<file path="config.mk">
export PLATFORM = ihp-sg13g2
export DESIGN_NAME = auth_check_seq
export DESIGN_NICKNAME = d
export VERILOG_FILES = /design/src/rtl/auth_pkg.sv /design/src/rtl/auth_nonce_lfsr.sv /design/src/rtl/auth_check_seq.sv
export SDC_FILE = /design/constraint.sdc
export NUM_CORES = 1
export LEC_CHECK = 0
export ABC_CLOCK_PERIOD_IN_PS = 1850
export BUFFER_PORTS_ARGS = -buffer_cell sg13g2_buf_2
export CORE_MARGIN = 20
export CORE_UTILIZATION = 50
export DETAILED_ROUTE_END_ITERATION = 8
export PLACE_DENSITY = 0.76
export SYNTH_ARGS = -nofsm -noshare
export SYNTH_HDL_FRONTEND = slang
export SYNTH_SLANG_ARGS = --single-unit
export TNS_END_PERCENT = 10
</file>
<file path="constraint.sdc">
create_clock -name clk -period 1.85 [get_ports clk]
set_clock_uncertainty 0.2 [all_clocks]
set_input_delay 0.37 -clock clk [delete_from_list [all_inputs] [get_ports clk]]
set_output_delay 0.37 -clock clk [all_outputs]
set_load 0.03 [all_outputs]
</file>
<file path="src/rtl/auth_pkg.sv">
// Shared state encoding and constants for the challenge-response authentication sequencer.
package auth_pkg;

  localparam int AUTH_W = 64;

  // Galois taps 64,63,61,60 mapped onto bit positions 63,62,60,59 of a right-shifting register
  localparam logic [AUTH_W-1:0] LFSR_TAPS = 64'hD800_0000_0000_0000;

  typedef enum logic [2:0] {
    S_IDLE = 3'd0,
    S_CHAL = 3'd1,
    S_WAIT = 3'd2,
    S_XOR  = 3'd3,
    S_CMP  = 3'd4,
    S_DONE = 3'd5,
    S_LOCK = 3'd6
  } auth_state_e;

endpackage

</file>
<file path="src/rtl/auth_nonce_lfsr.sv">
// Free-running Galois LFSR supplying nonces; advances every cycle, full state is the output.
module auth_nonce_lfsr
  import auth_pkg::*;
#(
  parameter int            W    = AUTH_W,
  parameter logic [W-1:0]  SEED = W'(64'hACE1)
) (
  input  logic         clk,
  input  logic         rst,
  output logic [W-1:0] state_o
);

  logic [W-1:0] lfsr_q;
  logic [W-1:0] lfsr_d;

  // A nonzero seed can never reach all-zero under a Galois update
  always_comb begin
    lfsr_d = {1'b0, lfsr_q[W-1:1]};
    if (lfsr_q[0]) lfsr_d = lfsr_d ^ W'(LFSR_TAPS);
  end

  always_ff @(posedge clk or negedge rst) begin
    if (!rst) lfsr_q <= SEED;
    else      lfsr_q <= lfsr_d;
  end

  assign state_o = lfsr_q;

endmodule

</file>
<file path="src/rtl/auth_check_seq.sv">
// One challenge-response round: issue nonce, recover c_2 ^ k, compare, retry, lock out.
// Latency: auth_ok/auth_fail in the cycle after edge n+2 (n = response accept edge).
// Backpressure: chal_data held until chal_ready; resp_ready only in WAIT; optional WAIT timeout.
module auth_check_seq
  import auth_pkg::*;
#(
  parameter int           W           = AUTH_W,
  parameter int           MAX_RETRY   = 3,
  parameter int           TIMEOUT_CYC = 1024,
  parameter logic [W-1:0] LFSR_SEED   = W'(64'hACE1)
) (
  input  logic         clk,
  input  logic         rst,
  input  logic         start,
  input  logic [W-1:0] key_i,
  output logic         chal_valid,
  input  logic         chal_ready,
  output logic [W-1:0] chal_data,
  input  logic         resp_valid,
  output logic         resp_ready,
  input  logic [W-1:0] resp_data,
  output logic         busy,
  output logic         auth_ok,
  output logic         auth_fail,
  output logic         locked,
  output logic [1:0]   retry_cnt
);

  localparam logic [1:0] MAX_R = 2'(MAX_RETRY);

  auth_state_e  state_q, state_d;
  logic [W-1:0] nonce_q, nonce_d;
  logic [W-1:0] c2_q, c2_d;
  logic [W-1:0] r1_new_q, r1_new_d;
  logic         match_q, match_d;
  logic [1:0]   retry_q, retry_d;
  logic [W-1:0] lfsr;

`ifdef AUTH_TIMEOUT_EN
  localparam int            TW      = (TIMEOUT_CYC > 1) ? $clog2(TIMEOUT_CYC) : 1;
  localparam logic [TW-1:0] TO_LAST = TW'(TIMEOUT_CYC - 1);
  logic [TW-1:0] to_cnt_q, to_cnt_d;
`endif

  auth_nonce_lfsr #(.W(W), .SEED(LFSR_SEED)) u_lfsr (
    .clk     (clk),
    .rst     (rst),
    .state_o (lfsr)
  );

  always_comb begin
    state_d    = state_q;
    nonce_d    = nonce_q;
    c2_d       = c2_q;
    r1_new_d   = r1_new_q;
    match_d    = match_q;
    retry_d    = retry_q;
`ifdef AUTH_TIMEOUT_EN
    to_cnt_d   = to_cnt_q;
`endif
    chal_valid = 1'b0;
    resp_ready = 1'b0;
    auth_ok    = 1'b0;
    auth_fail  = 1'b0;
    locked     = 1'b0;
    busy       = 1'b1;
    case (state_q)
      S_IDLE: begin
        busy = 1'b0;
        if (start) begin
          state_d = S_CHAL;
          nonce_d = lfsr;
          retry_d = '0;
        end
      end
      S_CHAL: begin
        chal_valid = 1'b1;
        if (chal_ready) begin
          state_d = S_WAIT;
`ifdef AUTH_TIMEOUT_EN
          to_cnt_d = '0;
`endif
        end
      end
      S_WAIT: begin
        resp_ready = 1'b1;
        if (resp_valid) begin
          c2_d    = resp_data;
          state_d = S_XOR;
        end
`ifdef AUTH_TIMEOUT_EN
        else if (to_cnt_q == TO_LAST) begin
          match_d = 1'b0;
          state_d = S_DONE;
        end else begin
          to_cnt_d = to_cnt_q + 1'b1;
        end
`endif
      end
      S_XOR: begin
        r1_new_d = c2_q ^ key_i;
        state_d  = S_CMP;
      end
      S_CMP: begin
        match_d = (r1_new_q == nonce_q);
        state_d = S_DONE;
      end
      S_DONE: begin
        if (match_q) begin
          auth_ok = 1'b1;
          state_d = S_IDLE;
        end else if (retry_q == MAX_R) begin
          auth_fail = 1'b1;
          state_d   = S_LOCK;
        end else begin
          retry_d = retry_q + 1'b1;
          nonce_d = lfsr;
          state_d = S_CHAL;
        end
      end
      S_LOCK: begin
        busy   = 1'b0;
        locked = 1'b1;
      end
      default: state_d = S_IDLE;
    endcase
  end

  always_ff @(posedge clk or negedge rst) begin
    if (!rst) begin
      state_q  <= S_IDLE;
      nonce_q  <= '0;
      c2_q     <= '0;
      r1_new_q <= '0;
      match_q  <= 1'b0;
      retry_q  <= '0;
`ifdef AUTH_TIMEOUT_EN
      to_cnt_q <= '0;
`endif
    end else begin
      state_q  <= state_d;
      nonce_q  <= nonce_d;
      c2_q     <= c2_d;
      r1_new_q <= r1_new_d;
      match_q  <= match_d;
      retry_q  <= retry_d;
`ifdef AUTH_TIMEOUT_EN
      to_cnt_q <= to_cnt_d;
`endif
    end
  end

  assign chal_data = nonce_q;
  assign retry_cnt = retry_q;

endmodule

</file>
<file path="ihp-sg13g2_excerpts/config.mk">
# Some lines of ihp-sg13g2/config.mk
# The design's config.mk overrides what is set with ?=.
export DONT_USE_CELLS += \
sg13g2_lgcp_1 \
sg13g2_sighold \
sg13g2_slgcp_1 \
sg13g2_dfrbp_2
export MIN_ROUTING_LAYER    ?= Metal2
export MAX_ROUTING_LAYER    ?= Metal5
</file>
<file path="ihp-sg13g2_excerpts/tech.lef">
# Some lines of ihp-sg13g2/lef/sg13g2_tech.lef
LAYER Metal2
  TYPE ROUTING ;
  DIRECTION VERTICAL ;
  PITCH 0.48 ;
  WIDTH 0.20 ;
END Metal2
LAYER Metal3
  TYPE ROUTING ;
  DIRECTION HORIZONTAL ;
  PITCH 0.42 ;
  WIDTH 0.20 ;
END Metal3
LAYER Metal4
  TYPE ROUTING ;
  DIRECTION VERTICAL ;
  PITCH 0.48 ;
  WIDTH 0.20 ;
END Metal4
LAYER Metal5
  TYPE ROUTING ;
  DIRECTION HORIZONTAL ;
  PITCH 0.42 ;
  WIDTH 0.20 ;
END Metal5
# Some lines of ihp-sg13g2/lef/sg13g2_stdcell.lef
SITE CoreSite
  CLASS CORE ;
  SIZE 0.48 BY 3.78 ;
END CoreSite
</file>
<file path="ihp-sg13g2_excerpts/setRC.tcl">
# Some lines of ihp-sg13g2/setRC.tcl
# Resistance in kohm and capacitance in pF, per um of wire. Final timing uses extracted values instead.
set_layer_rc -layer Metal2 -resistance 2.53519E-03 -capacitance 1.69121E-04
set_layer_rc -layer Metal3 -resistance 1.54329E-03 -capacitance 1.82832E-04
set_layer_rc -layer Metal4 -resistance 6.31424E-04 -capacitance 1.66454E-04
set_layer_rc -layer Metal5 -resistance 6.84051E-04 -capacitance 8.57431E-05
set_wire_rc -signal -resistance 2.07259E-03 -capacitance 1.73072E-04
set_wire_rc -clock -resistance 2.48603E-03 -capacitance 1.44812E-04
</file>
<file path="ihp-sg13g2_excerpts/cells.lib">
/* Parts of the Liberty data used for synthesis and timing (excerpt, values as in the source). It
   holds, for a selection of cell families, the type with the most total area after synthesis. Some
   cells of the worst setup path after synthesis are included. Some of that path's arcs have their
   delay table, with only the index points near the path's slews and loads. Of an arc's conditions,
   only those that set its delay on the path are kept. Other cells, attributes and tables are
   omitted. */
/* ihp-sg13g2/lib/sg13g2_stdcell_typ_1p20V_25C.lib */
library (sg13g2_stdcell_typ_1p20V_25C) {
  delay_model : table_lookup;
  capacitive_load_unit (1,pf);
  leakage_power_unit : "1pW";
  time_unit : "1ns";
  voltage_unit : "1V";
  nom_temperature : 25;
  nom_voltage : 1.2;
  operating_conditions (sg13g2_stdcell_typ_1p20V_25C) {
    process : 1;
    temperature : 25;
    voltage : 1.2;
  }
  lu_table_template (TIMING_DELAY_7x7ds1) {
    variable_1 : input_net_transition;
    variable_2 : total_output_net_capacitance;
  }
  cell (sg13g2_and2_1) {
    area : 9.072;
    pin (X) {
      direction : "output";
      function : "(A*B)";
      max_capacitance : 0.3;
      timing () {
        related_pin : "B";
        timing_sense : positive_unate;
        timing_type : combinational;
        cell_rise (TIMING_DELAY_7x7ds1) {
          index_1 ("0.174, 0.3294");
          index_2 ("0.001, 0.0234");
          values ( \
            "0.12286, 0.19369", \
            "0.153264, 0.226618" \
          );
        }
      }
    }
    pin (A) {
      direction : "input";
      capacitance : 0.00254256;
      rise_capacitance : 0.00254437;
      fall_capacitance : 0.00254074;
    }
    pin (B) {
      direction : "input";
      capacitance : 0.00253612;
      rise_capacitance : 0.0025895;
      fall_capacitance : 0.00248274;
    }
  }
  cell (sg13g2_buf_8) {
    area : 23.5872;
    pin (X) {
      direction : "output";
      function : "A";
      max_capacitance : 2.4;
      timing () {
        related_pin : "A";
        timing_sense : positive_unate;
        timing_type : combinational;
        cell_fall (TIMING_DELAY_7x7ds1) {
          index_1 ("0.0186, 0.0966");
          index_2 ("0.001, 0.1872, 0.312");
          values ( \
            "0.0630408, 0.128584, 0.164302", \
            "0.100198, 0.166951, 0.202729" \
          );
        }
      }
    }
    pin (A) {
      direction : "input";
      capacitance : 0.00856578;
      rise_capacitance : 0.00870885;
      fall_capacitance : 0.00842272;
    }
  }
  cell (sg13g2_dfrbpq_1) {
    area : 48.9888;
    cell_leakage_power : 510.516;
    pin (Q) {
      direction : "output";
      function : "IQ";
      max_capacitance : 0.3;
      timing () {
        related_pin : "CLK";
        timing_sense : non_unate;
        timing_type : rising_edge;
        cell_fall (TIMING_DELAY_7x7ds1) {
          index_1 ("0.0186, 0.0966");
          index_2 ("0.001, 0.0234");
          values ( \
            "0.154285, 0.209118", \
            "0.191894, 0.246853" \
          );
        }
      }
    }
    pin (CLK) {
      direction : "input";
      capacitance : 0.00276968;
      rise_capacitance : 0.00296935;
      fall_capacitance : 0.00253673;
    }
    pin (D) {
      direction : "input";
      capacitance : 0.00141962;
      rise_capacitance : 0.00140953;
      fall_capacitance : 0.00142972;
    }
    pin (RESET_B) {
      direction : "input";
      capacitance : 0.00508666;
      rise_capacitance : 0.00509659;
      fall_capacitance : 0.00507838;
    }
    ff (IQ,IQN) {
      clear : "RESET_B'";
      clocked_on : "CLK";
      next_state : "D";
    }
  }
  cell (sg13g2_mux2_1) {
    area : 18.144;
    cell_leakage_power : 246.339;
    pin (X) {
      direction : "output";
      function : "(!S*A0)+(S*A1)";
      max_capacitance : 0.3;
      timing () {
        related_pin : "S";
        timing_sense : negative_unate;
        timing_type : combinational;
        when : "(A0 * !A1)";
        cell_fall (TIMING_DELAY_7x7ds1) {
          index_1 ("0.0186, 0.0966");
          index_2 ("0.001, 0.0234");
          values ( \
            "0.138607, 0.204684", \
            "0.171992, 0.237997" \
          );
        }
      }
    }
    pin (A0) {
      direction : "input";
      capacitance : 0.00278055;
      rise_capacitance : 0.00282301;
      fall_capacitance : 0.00273808;
    }
    pin (A1) {
      direction : "input";
      capacitance : 0.00288461;
      rise_capacitance : 0.0029269;
      fall_capacitance : 0.00284232;
    }
    pin (S) {
      direction : "input";
      capacitance : 0.00505031;
      rise_capacitance : 0.00509659;
      fall_capacitance : 0.00500403;
    }
  }
  cell (sg13g2_nand2_1) {
    area : 7.2576;
    cell_leakage_power : 81.2456;
    pin (Y) {
      direction : "output";
      function : "!(A*B)";
      max_capacitance : 0.3;
    }
    pin (A) {
      direction : "input";
      capacitance : 0.00288593;
      rise_capacitance : 0.00292764;
      fall_capacitance : 0.00284422;
    }
    pin (B) {
      direction : "input";
      capacitance : 0.00297812;
      rise_capacitance : 0.00309603;
      fall_capacitance : 0.0028602;
    }
  }
  cell (sg13g2_nand2b_1) {
    area : 9.072;
    pin (Y) {
      direction : "output";
      function : "!(!A_N*B)";
      max_capacitance : 0.3;
      timing () {
        related_pin : "A_N";
        timing_sense : positive_unate;
        timing_type : combinational;
        cell_fall (TIMING_DELAY_7x7ds1) {
          index_1 ("0.0186, 0.0966");
          index_2 ("0.001, 0.0234");
          values ( \
            "0.0626503, 0.158686", \
            "0.0948581, 0.191487" \
          );
        }
      }
    }
    pin (A_N) {
      direction : "input";
      capacitance : 0.00224218;
      rise_capacitance : 0.0022721;
      fall_capacitance : 0.00221226;
    }
    pin (B) {
      direction : "input";
      capacitance : 0.00302537;
      rise_capacitance : 0.00314371;
      fall_capacitance : 0.00290704;
    }
  }
  cell (sg13g2_nor2_1) {
    area : 7.2576;
    pin (Y) {
      direction : "output";
      function : "!(A+B)";
      max_capacitance : 0.3;
      timing () {
        related_pin : "B";
        timing_sense : negative_unate;
        timing_type : combinational;
        cell_rise (TIMING_DELAY_7x7ds1) {
          index_1 ("0.0186, 0.0966");
          index_2 ("0.0234, 0.039");
          values ( \
            "0.167884, 0.257977", \
            "0.203188, 0.293381" \
          );
        }
      }
    }
    pin (A) {
      direction : "input";
      capacitance : 0.00304068;
      rise_capacitance : 0.00301218;
      fall_capacitance : 0.00306918;
    }
    pin (B) {
      direction : "input";
      capacitance : 0.00291906;
      rise_capacitance : 0.00299277;
      fall_capacitance : 0.00284534;
    }
  }
  cell (sg13g2_o21ai_1) {
    area : 9.072;
    cell_leakage_power : 126.64;
    pin (Y) {
      direction : "output";
      function : "!((A1+A2)*B1)";
      max_capacitance : 0.3;
    }
    pin (A1) {
      direction : "input";
      capacitance : 0.00337155;
      rise_capacitance : 0.00346418;
      fall_capacitance : 0.00327892;
    }
    pin (A2) {
      direction : "input";
      capacitance : 0.0033406;
      rise_capacitance : 0.00352754;
      fall_capacitance : 0.00315366;
    }
    pin (B1) {
      direction : "input";
      capacitance : 0.00320963;
      rise_capacitance : 0.00329962;
      fall_capacitance : 0.00311964;
    }
  }
  cell (sg13g2_xnor2_1) {
    area : 14.5152;
    cell_leakage_power : 194.767;
    pin (Y) {
      direction : "output";
      function : "!(A^B)";
      max_capacitance : 0.3;
    }
    pin (A) {
      direction : "input";
      capacitance : 0.00562179;
      rise_capacitance : 0.00565498;
      fall_capacitance : 0.0055886;
    }
    pin (B) {
      direction : "input";
      capacitance : 0.00508831;
      rise_capacitance : 0.00510961;
      fall_capacitance : 0.00506701;
    }
  }
}
</file>
Cells and area after synthesis, for the excerpt's cell types
{"lib_cell": "dfrbpq_1", "n": 262, "total_area_um2": 12835.1}
{"lib_cell": "mux2_1", "n": 118, "total_area_um2": 2141.0}
{"lib_cell": "xnor2_1", "n": 121, "total_area_um2": 1756.3}
{"lib_cell": "o21ai_1", "n": 77, "total_area_um2": 698.5}
{"lib_cell": "nand2_1", "n": 78, "total_area_um2": 566.1}
{"lib_cell": "buf_8", "n": 13, "total_area_um2": 306.6}
{"lib_cell": "nor2_1", "n": 10, "total_area_um2": 72.6}
{"lib_cell": "nand2b_1", "n": 6, "total_area_um2": 54.4}
{"lib_cell": "and2_1", "n": 2, "total_area_um2": 18.1}
{"lib_cell": "other types (16)", "n": 84, "total_area_um2": 948.9}
{"lib_cell": "all cells", "n": 771, "total_area_um2": 19397.7}

Slew, load and delay along the worst setup path after synthesis
No wires, ideal clock.
{"block": "synth_path_start", "kind": "register -> register", "launch_clk_at_ns": 0.0000}
{"lib_cell": "dfrbpq_1", "pins": "CLK -> Q", "edge_in_out": "rise -> fall", "input_transition_ns": 0.0000, "fanout": 1, "output_load_pF": 0.0084, "arc_delay_ns": 0.1635, "out_arrival_ns": 0.1635}
{"lib_cell": "buf_8", "pins": "A -> X", "edge_in_out": "fall -> fall", "input_transition_ns": 0.0358, "fanout": 9, "output_load_pF": 0.0231, "arc_delay_ns": 0.0790, "out_arrival_ns": 0.2425}
{"lib_cell": "nand2b_1", "pins": "A_N -> Y", "edge_in_out": "fall -> fall", "input_transition_ns": 0.0248, "fanout": 4, "output_load_pF": 0.0121, "arc_delay_ns": 0.1128, "out_arrival_ns": 0.3553}
{"lib_cell": "nor2_1", "pins": "B -> Y", "edge_in_out": "fall -> rise", "input_transition_ns": 0.0826, "fanout": 2, "output_load_pF": 0.0326, "arc_delay_ns": 0.2500, "out_arrival_ns": 0.6053}
{"lib_cell": "and2_1", "pins": "B -> X", "edge_in_out": "rise -> rise", "input_transition_ns": 0.2820, "fanout": 1, "output_load_pF": 0.0087, "arc_delay_ns": 0.1690, "out_arrival_ns": 0.7743}
{"lib_cell": "buf_8", "pins": "A -> X", "edge_in_out": "rise -> rise", "input_transition_ns": 0.0542, "fanout": 10, "output_load_pF": 0.0726, "arc_delay_ns": 0.1014, "out_arrival_ns": 0.8756}
{"lib_cell": "buf_8", "pins": "A -> X", "edge_in_out": "rise -> rise", "input_transition_ns": 0.0502, "fanout": 10, "output_load_pF": 0.0510, "arc_delay_ns": 0.0909, "out_arrival_ns": 0.9665}
{"lib_cell": "mux2_1", "pins": "S -> X", "edge_in_out": "rise -> fall", "input_transition_ns": 0.0398, "fanout": 1, "output_load_pF": 0.0014, "arc_delay_ns": 0.1489, "out_arrival_ns": 1.1154}
{"block": "synth_capture", "arrival_ns": 1.1154, "required_time_ns": 1.5283, "setup_slack_ns": 0.4129}

==> impl_metrics.json <==
{
  "layout.cells.non_filler": 1091,
  "final_slew_viol_count": 0,
  "synth-main-ff-cell": "dfrbpq_1",
  "gp_congestion": 0.543,
  "grt_start_max_net_pins": 9,
  "finalSetupViolations": 0,
  "drt_iter0_drc": 217,
  "grt_setup_unrepaired": "no",
  "pre_repair_dr_iteration_count": 4,
  "grtUsageTotal_pct": 8.58,
  "nWellTaps": 0,
  "clk_transition_reported_paths_ps": 30,
  "syn_inst": 771,
  "overflow": 0,
  "vias_per_cell": 5.91,
  "final_net_count": 1218,
  "layout_min_cycle_time_ps": 1670,
  "netlist.area_leader.share_pct": 66.2,
  "timing_worst_slew_pin_value_ps": 362,
  "routed_wl_mm": 36.8,
  "tritoncts.num_buffers": 42,
  "die_w_um": 237,
  "timing.critical_path.from_type": "flop",
  "reg2reg_depth": 5,
  "timing.hold.worst_path_depth": 0,
  "dominant_cells_by_area_after_synthesis": "dfrbpq_1 (66%), mux2_1 (11%), xnor2_1 (9.1%)",
  "wl_per_cell_um": 33.7,
  "worst-path-max-fanout": 7,
  "floorplan.initialDensity_pct": 51.1,
  "layout.core_utilization_pct": 62.0,
  "ant_nets": 0,
  "cts_setup_buffers": 0,
  "core_area_um2": 37900,
  "clk-insertion-delay-late_ps": 300,
  "hpwl_mm": 29.5,
  "detailroute.wirelength.metal3_mm": 16.7,
  "diodes_inserted": 0,
  "timing.final.hold_violations": 0,
  "number_of_fill_cells_in_the_layout": 1769,
  "placement_rows": 51,
  "die_h_um": 237,
  "cell_count_post_placement": 1041,
  "cts_htree_levels": 3,
  "grt_pass1_vias": 7001,
  "synth.net_count": 904,
  "cts_num_sinks": 262,
  "fmax_mhz": 597,
  "tritoncts": "done",
  "totalNegativeSetupSlack_ps": 0,
  "io_buffers": 204,
  "p_per_area_nw_per_um2": 867,
  "syn_area_um2": 19400,
  "outcome": "completed",
  "wire_length_of_the_first_global_routing_pass_mm": 53.8,
  "synth_largest_area_cell": "dfrbpq_1",
  "die-area_um2": 56200,
  "synth_sequential_area_ratio_pct": 66.2,
  "worst-setup-path-type": "reg -> out",
  "route.metal4.wl_um": 157,
  "cts_buffer_depth": 3,
  "ios": 205,
  "detail_route.wirelength.metal2_mm": 19.9,
  "period_share_pct": 90.5,
  "leakage_nw": 1100,
  "timing.critical_path.to_type": "output pin",
  "drv_fanout": 0,
  "post_route_cells_drive_above_1_share_pct": 26.4,
  "hp-class": "reg -> reg",
  "maxCapViolCount": 0,
  "cts-root-buf": "buf_8",
  "syn_to_final_growth_pct": 21.3,
  "syn-mean-instance-area_um2": 25.2,
  "drc": 0,
  "yosys.cell_types.count": 25,
  "synth_seq_cells": 262,
  "worst-endpoint-required_ps": 1280,
  "number_of_antenna_violations_at_the_first_check_in_global_routing": 0,
  "relative_slew_slack_pct": 85.6,
  "topRoutingLayerUsed": "Metal4",
  "whs_ps": 3.77,
  "ys_warn_count": 1,
  "worstPathArrival_ps": 1100,
  "vdd_drop_max_v": 0.0127,
  "vias": 6447
}
[power by group]
part / total (W) / internal (W) / switching [W]
logic: 0.00427 / 0.00211 / 0.00216
clock network: 0.00517 / 0.00349 / 0.00168
registers: 0.0109 / 0.0101 / 0.000819
[metrics by stage]
| stage | instance area (um^2) | worst slack (ps) | total power [W] |
|---|---|---|---|
| floorplan | 19400 | 413 | 0.0140 |
| global placement | 21500 | 199 | 0.0152 |
| detailed placement | 21500 | 186 | 0.0153 |
| CTS | 23500 | 89.7 | 0.0205 |
| global route | 23500 | 90.7 | 0.0212 |
| finish | 23500 | 176 | 0.0204 |
[cells by family (layout without fill, tap and decap cells)]
| group | after synthesis | after routing | share of synthesized area [%] |
|---|---|---|---|
| AOI/OAI and AO/OA | 88 | 88 | 4.16 |
| xor gates and xnor gates | 127 | 127 | 9.50 |
| buffers and inverters | 49 | 369 | 3.77 |
| DFF | 262 | 262 | 66.2 |
| muxes | 118 | 118 | 11.0 |
| and+or+nand+nor | 127 | 127 | 5.36 |
[worst max-delay path: stages, from the launching register on]
cell	delay, ps
dfrbpq_1	220
nand3b_1	220
nor3_2	200
buf_2	170
[final timing paths]
kind	start	to	slack [ps]
hold / removal	u_lfsr.state_o[36]	u_lfsr.state_o[35]	4
setup reg to reg	state_q[1]	chal_data[58]	250
min in group asynchronous	rst	u_lfsr.state_o[16]	180
max in group asynchronous	rst	c2_q[29]	750
hold reg to reg	u_lfsr.state_o[36]	u_lfsr.state_o[35]	4
setup / recovery	state_q[1]	auth_fail	180
[layout by cell type, fill, tap and decap left out]
cell and count:
nand3_1 2, mux2_1 118, a21o_2 1, xor2_1 6, o21ai_1 77, buf_2 224, buf_4 6, nor2b_1 3
inv_2 1, a22oi_1 2, nand3b_1 1, and2_1 2, buf_1 68, dfrbpq_1 262, xnor2_1 121, buf_16 40
buf_8 14, nor2_2 1, nand2_1 78, nand4_1 14, nor2_1 10, inv_1 16, or3_1 2, nand2b_1 6
a21oi_1 8, nor4_1 5, nor3_2 1, nor3_1 2
[sequential cells by signal, summed over array words and instances (netlist names)]
signal / flops
match_q: 1
state_q: 3
c2_q: 64
r1_new_q: 64
u_lfsr.state_o: 64
chal_data: 64
retry_cnt: 2
[synth_stat cells (6+ instances only)]
cell and number:
a21oi_1 8, buf_1 14, buf_8 13, dfrbpq_1 262, inv_1 16, mux2_1 118
nand2_1 78, nand2b_1 6, nand4_1 14, nor2_1 10, o21ai_1 77, xnor2_1 121
xor2_1 6
[metal layers]
metal / up-vias / GRT usage, %
Metal1: 3464 / -
Metal3: 26 / 14.1
Metal5: - / 0
Metal4: 0 / 0
Metal2: 2957 / 20.8
[timing repair]
item,CTS,global route
hold buffers,0,0
setup endpoints to repair,0,1
resized for setup,0,1
[layout make-up]
cell class | count | area, um^2 | area share, %
clock inverter | 1 | 7.26 | 0.0308
timing repair buffer | 303 | 2730 | 11.6
inverter | 16 | 87.1 | 0.370
multi-input combinational | 460 | 5840 | 24.8
clock buffer | 49 | 2030 | 8.61
sequential | 262 | 12800 | 54.6
Power figures use the tool's default switching activity.
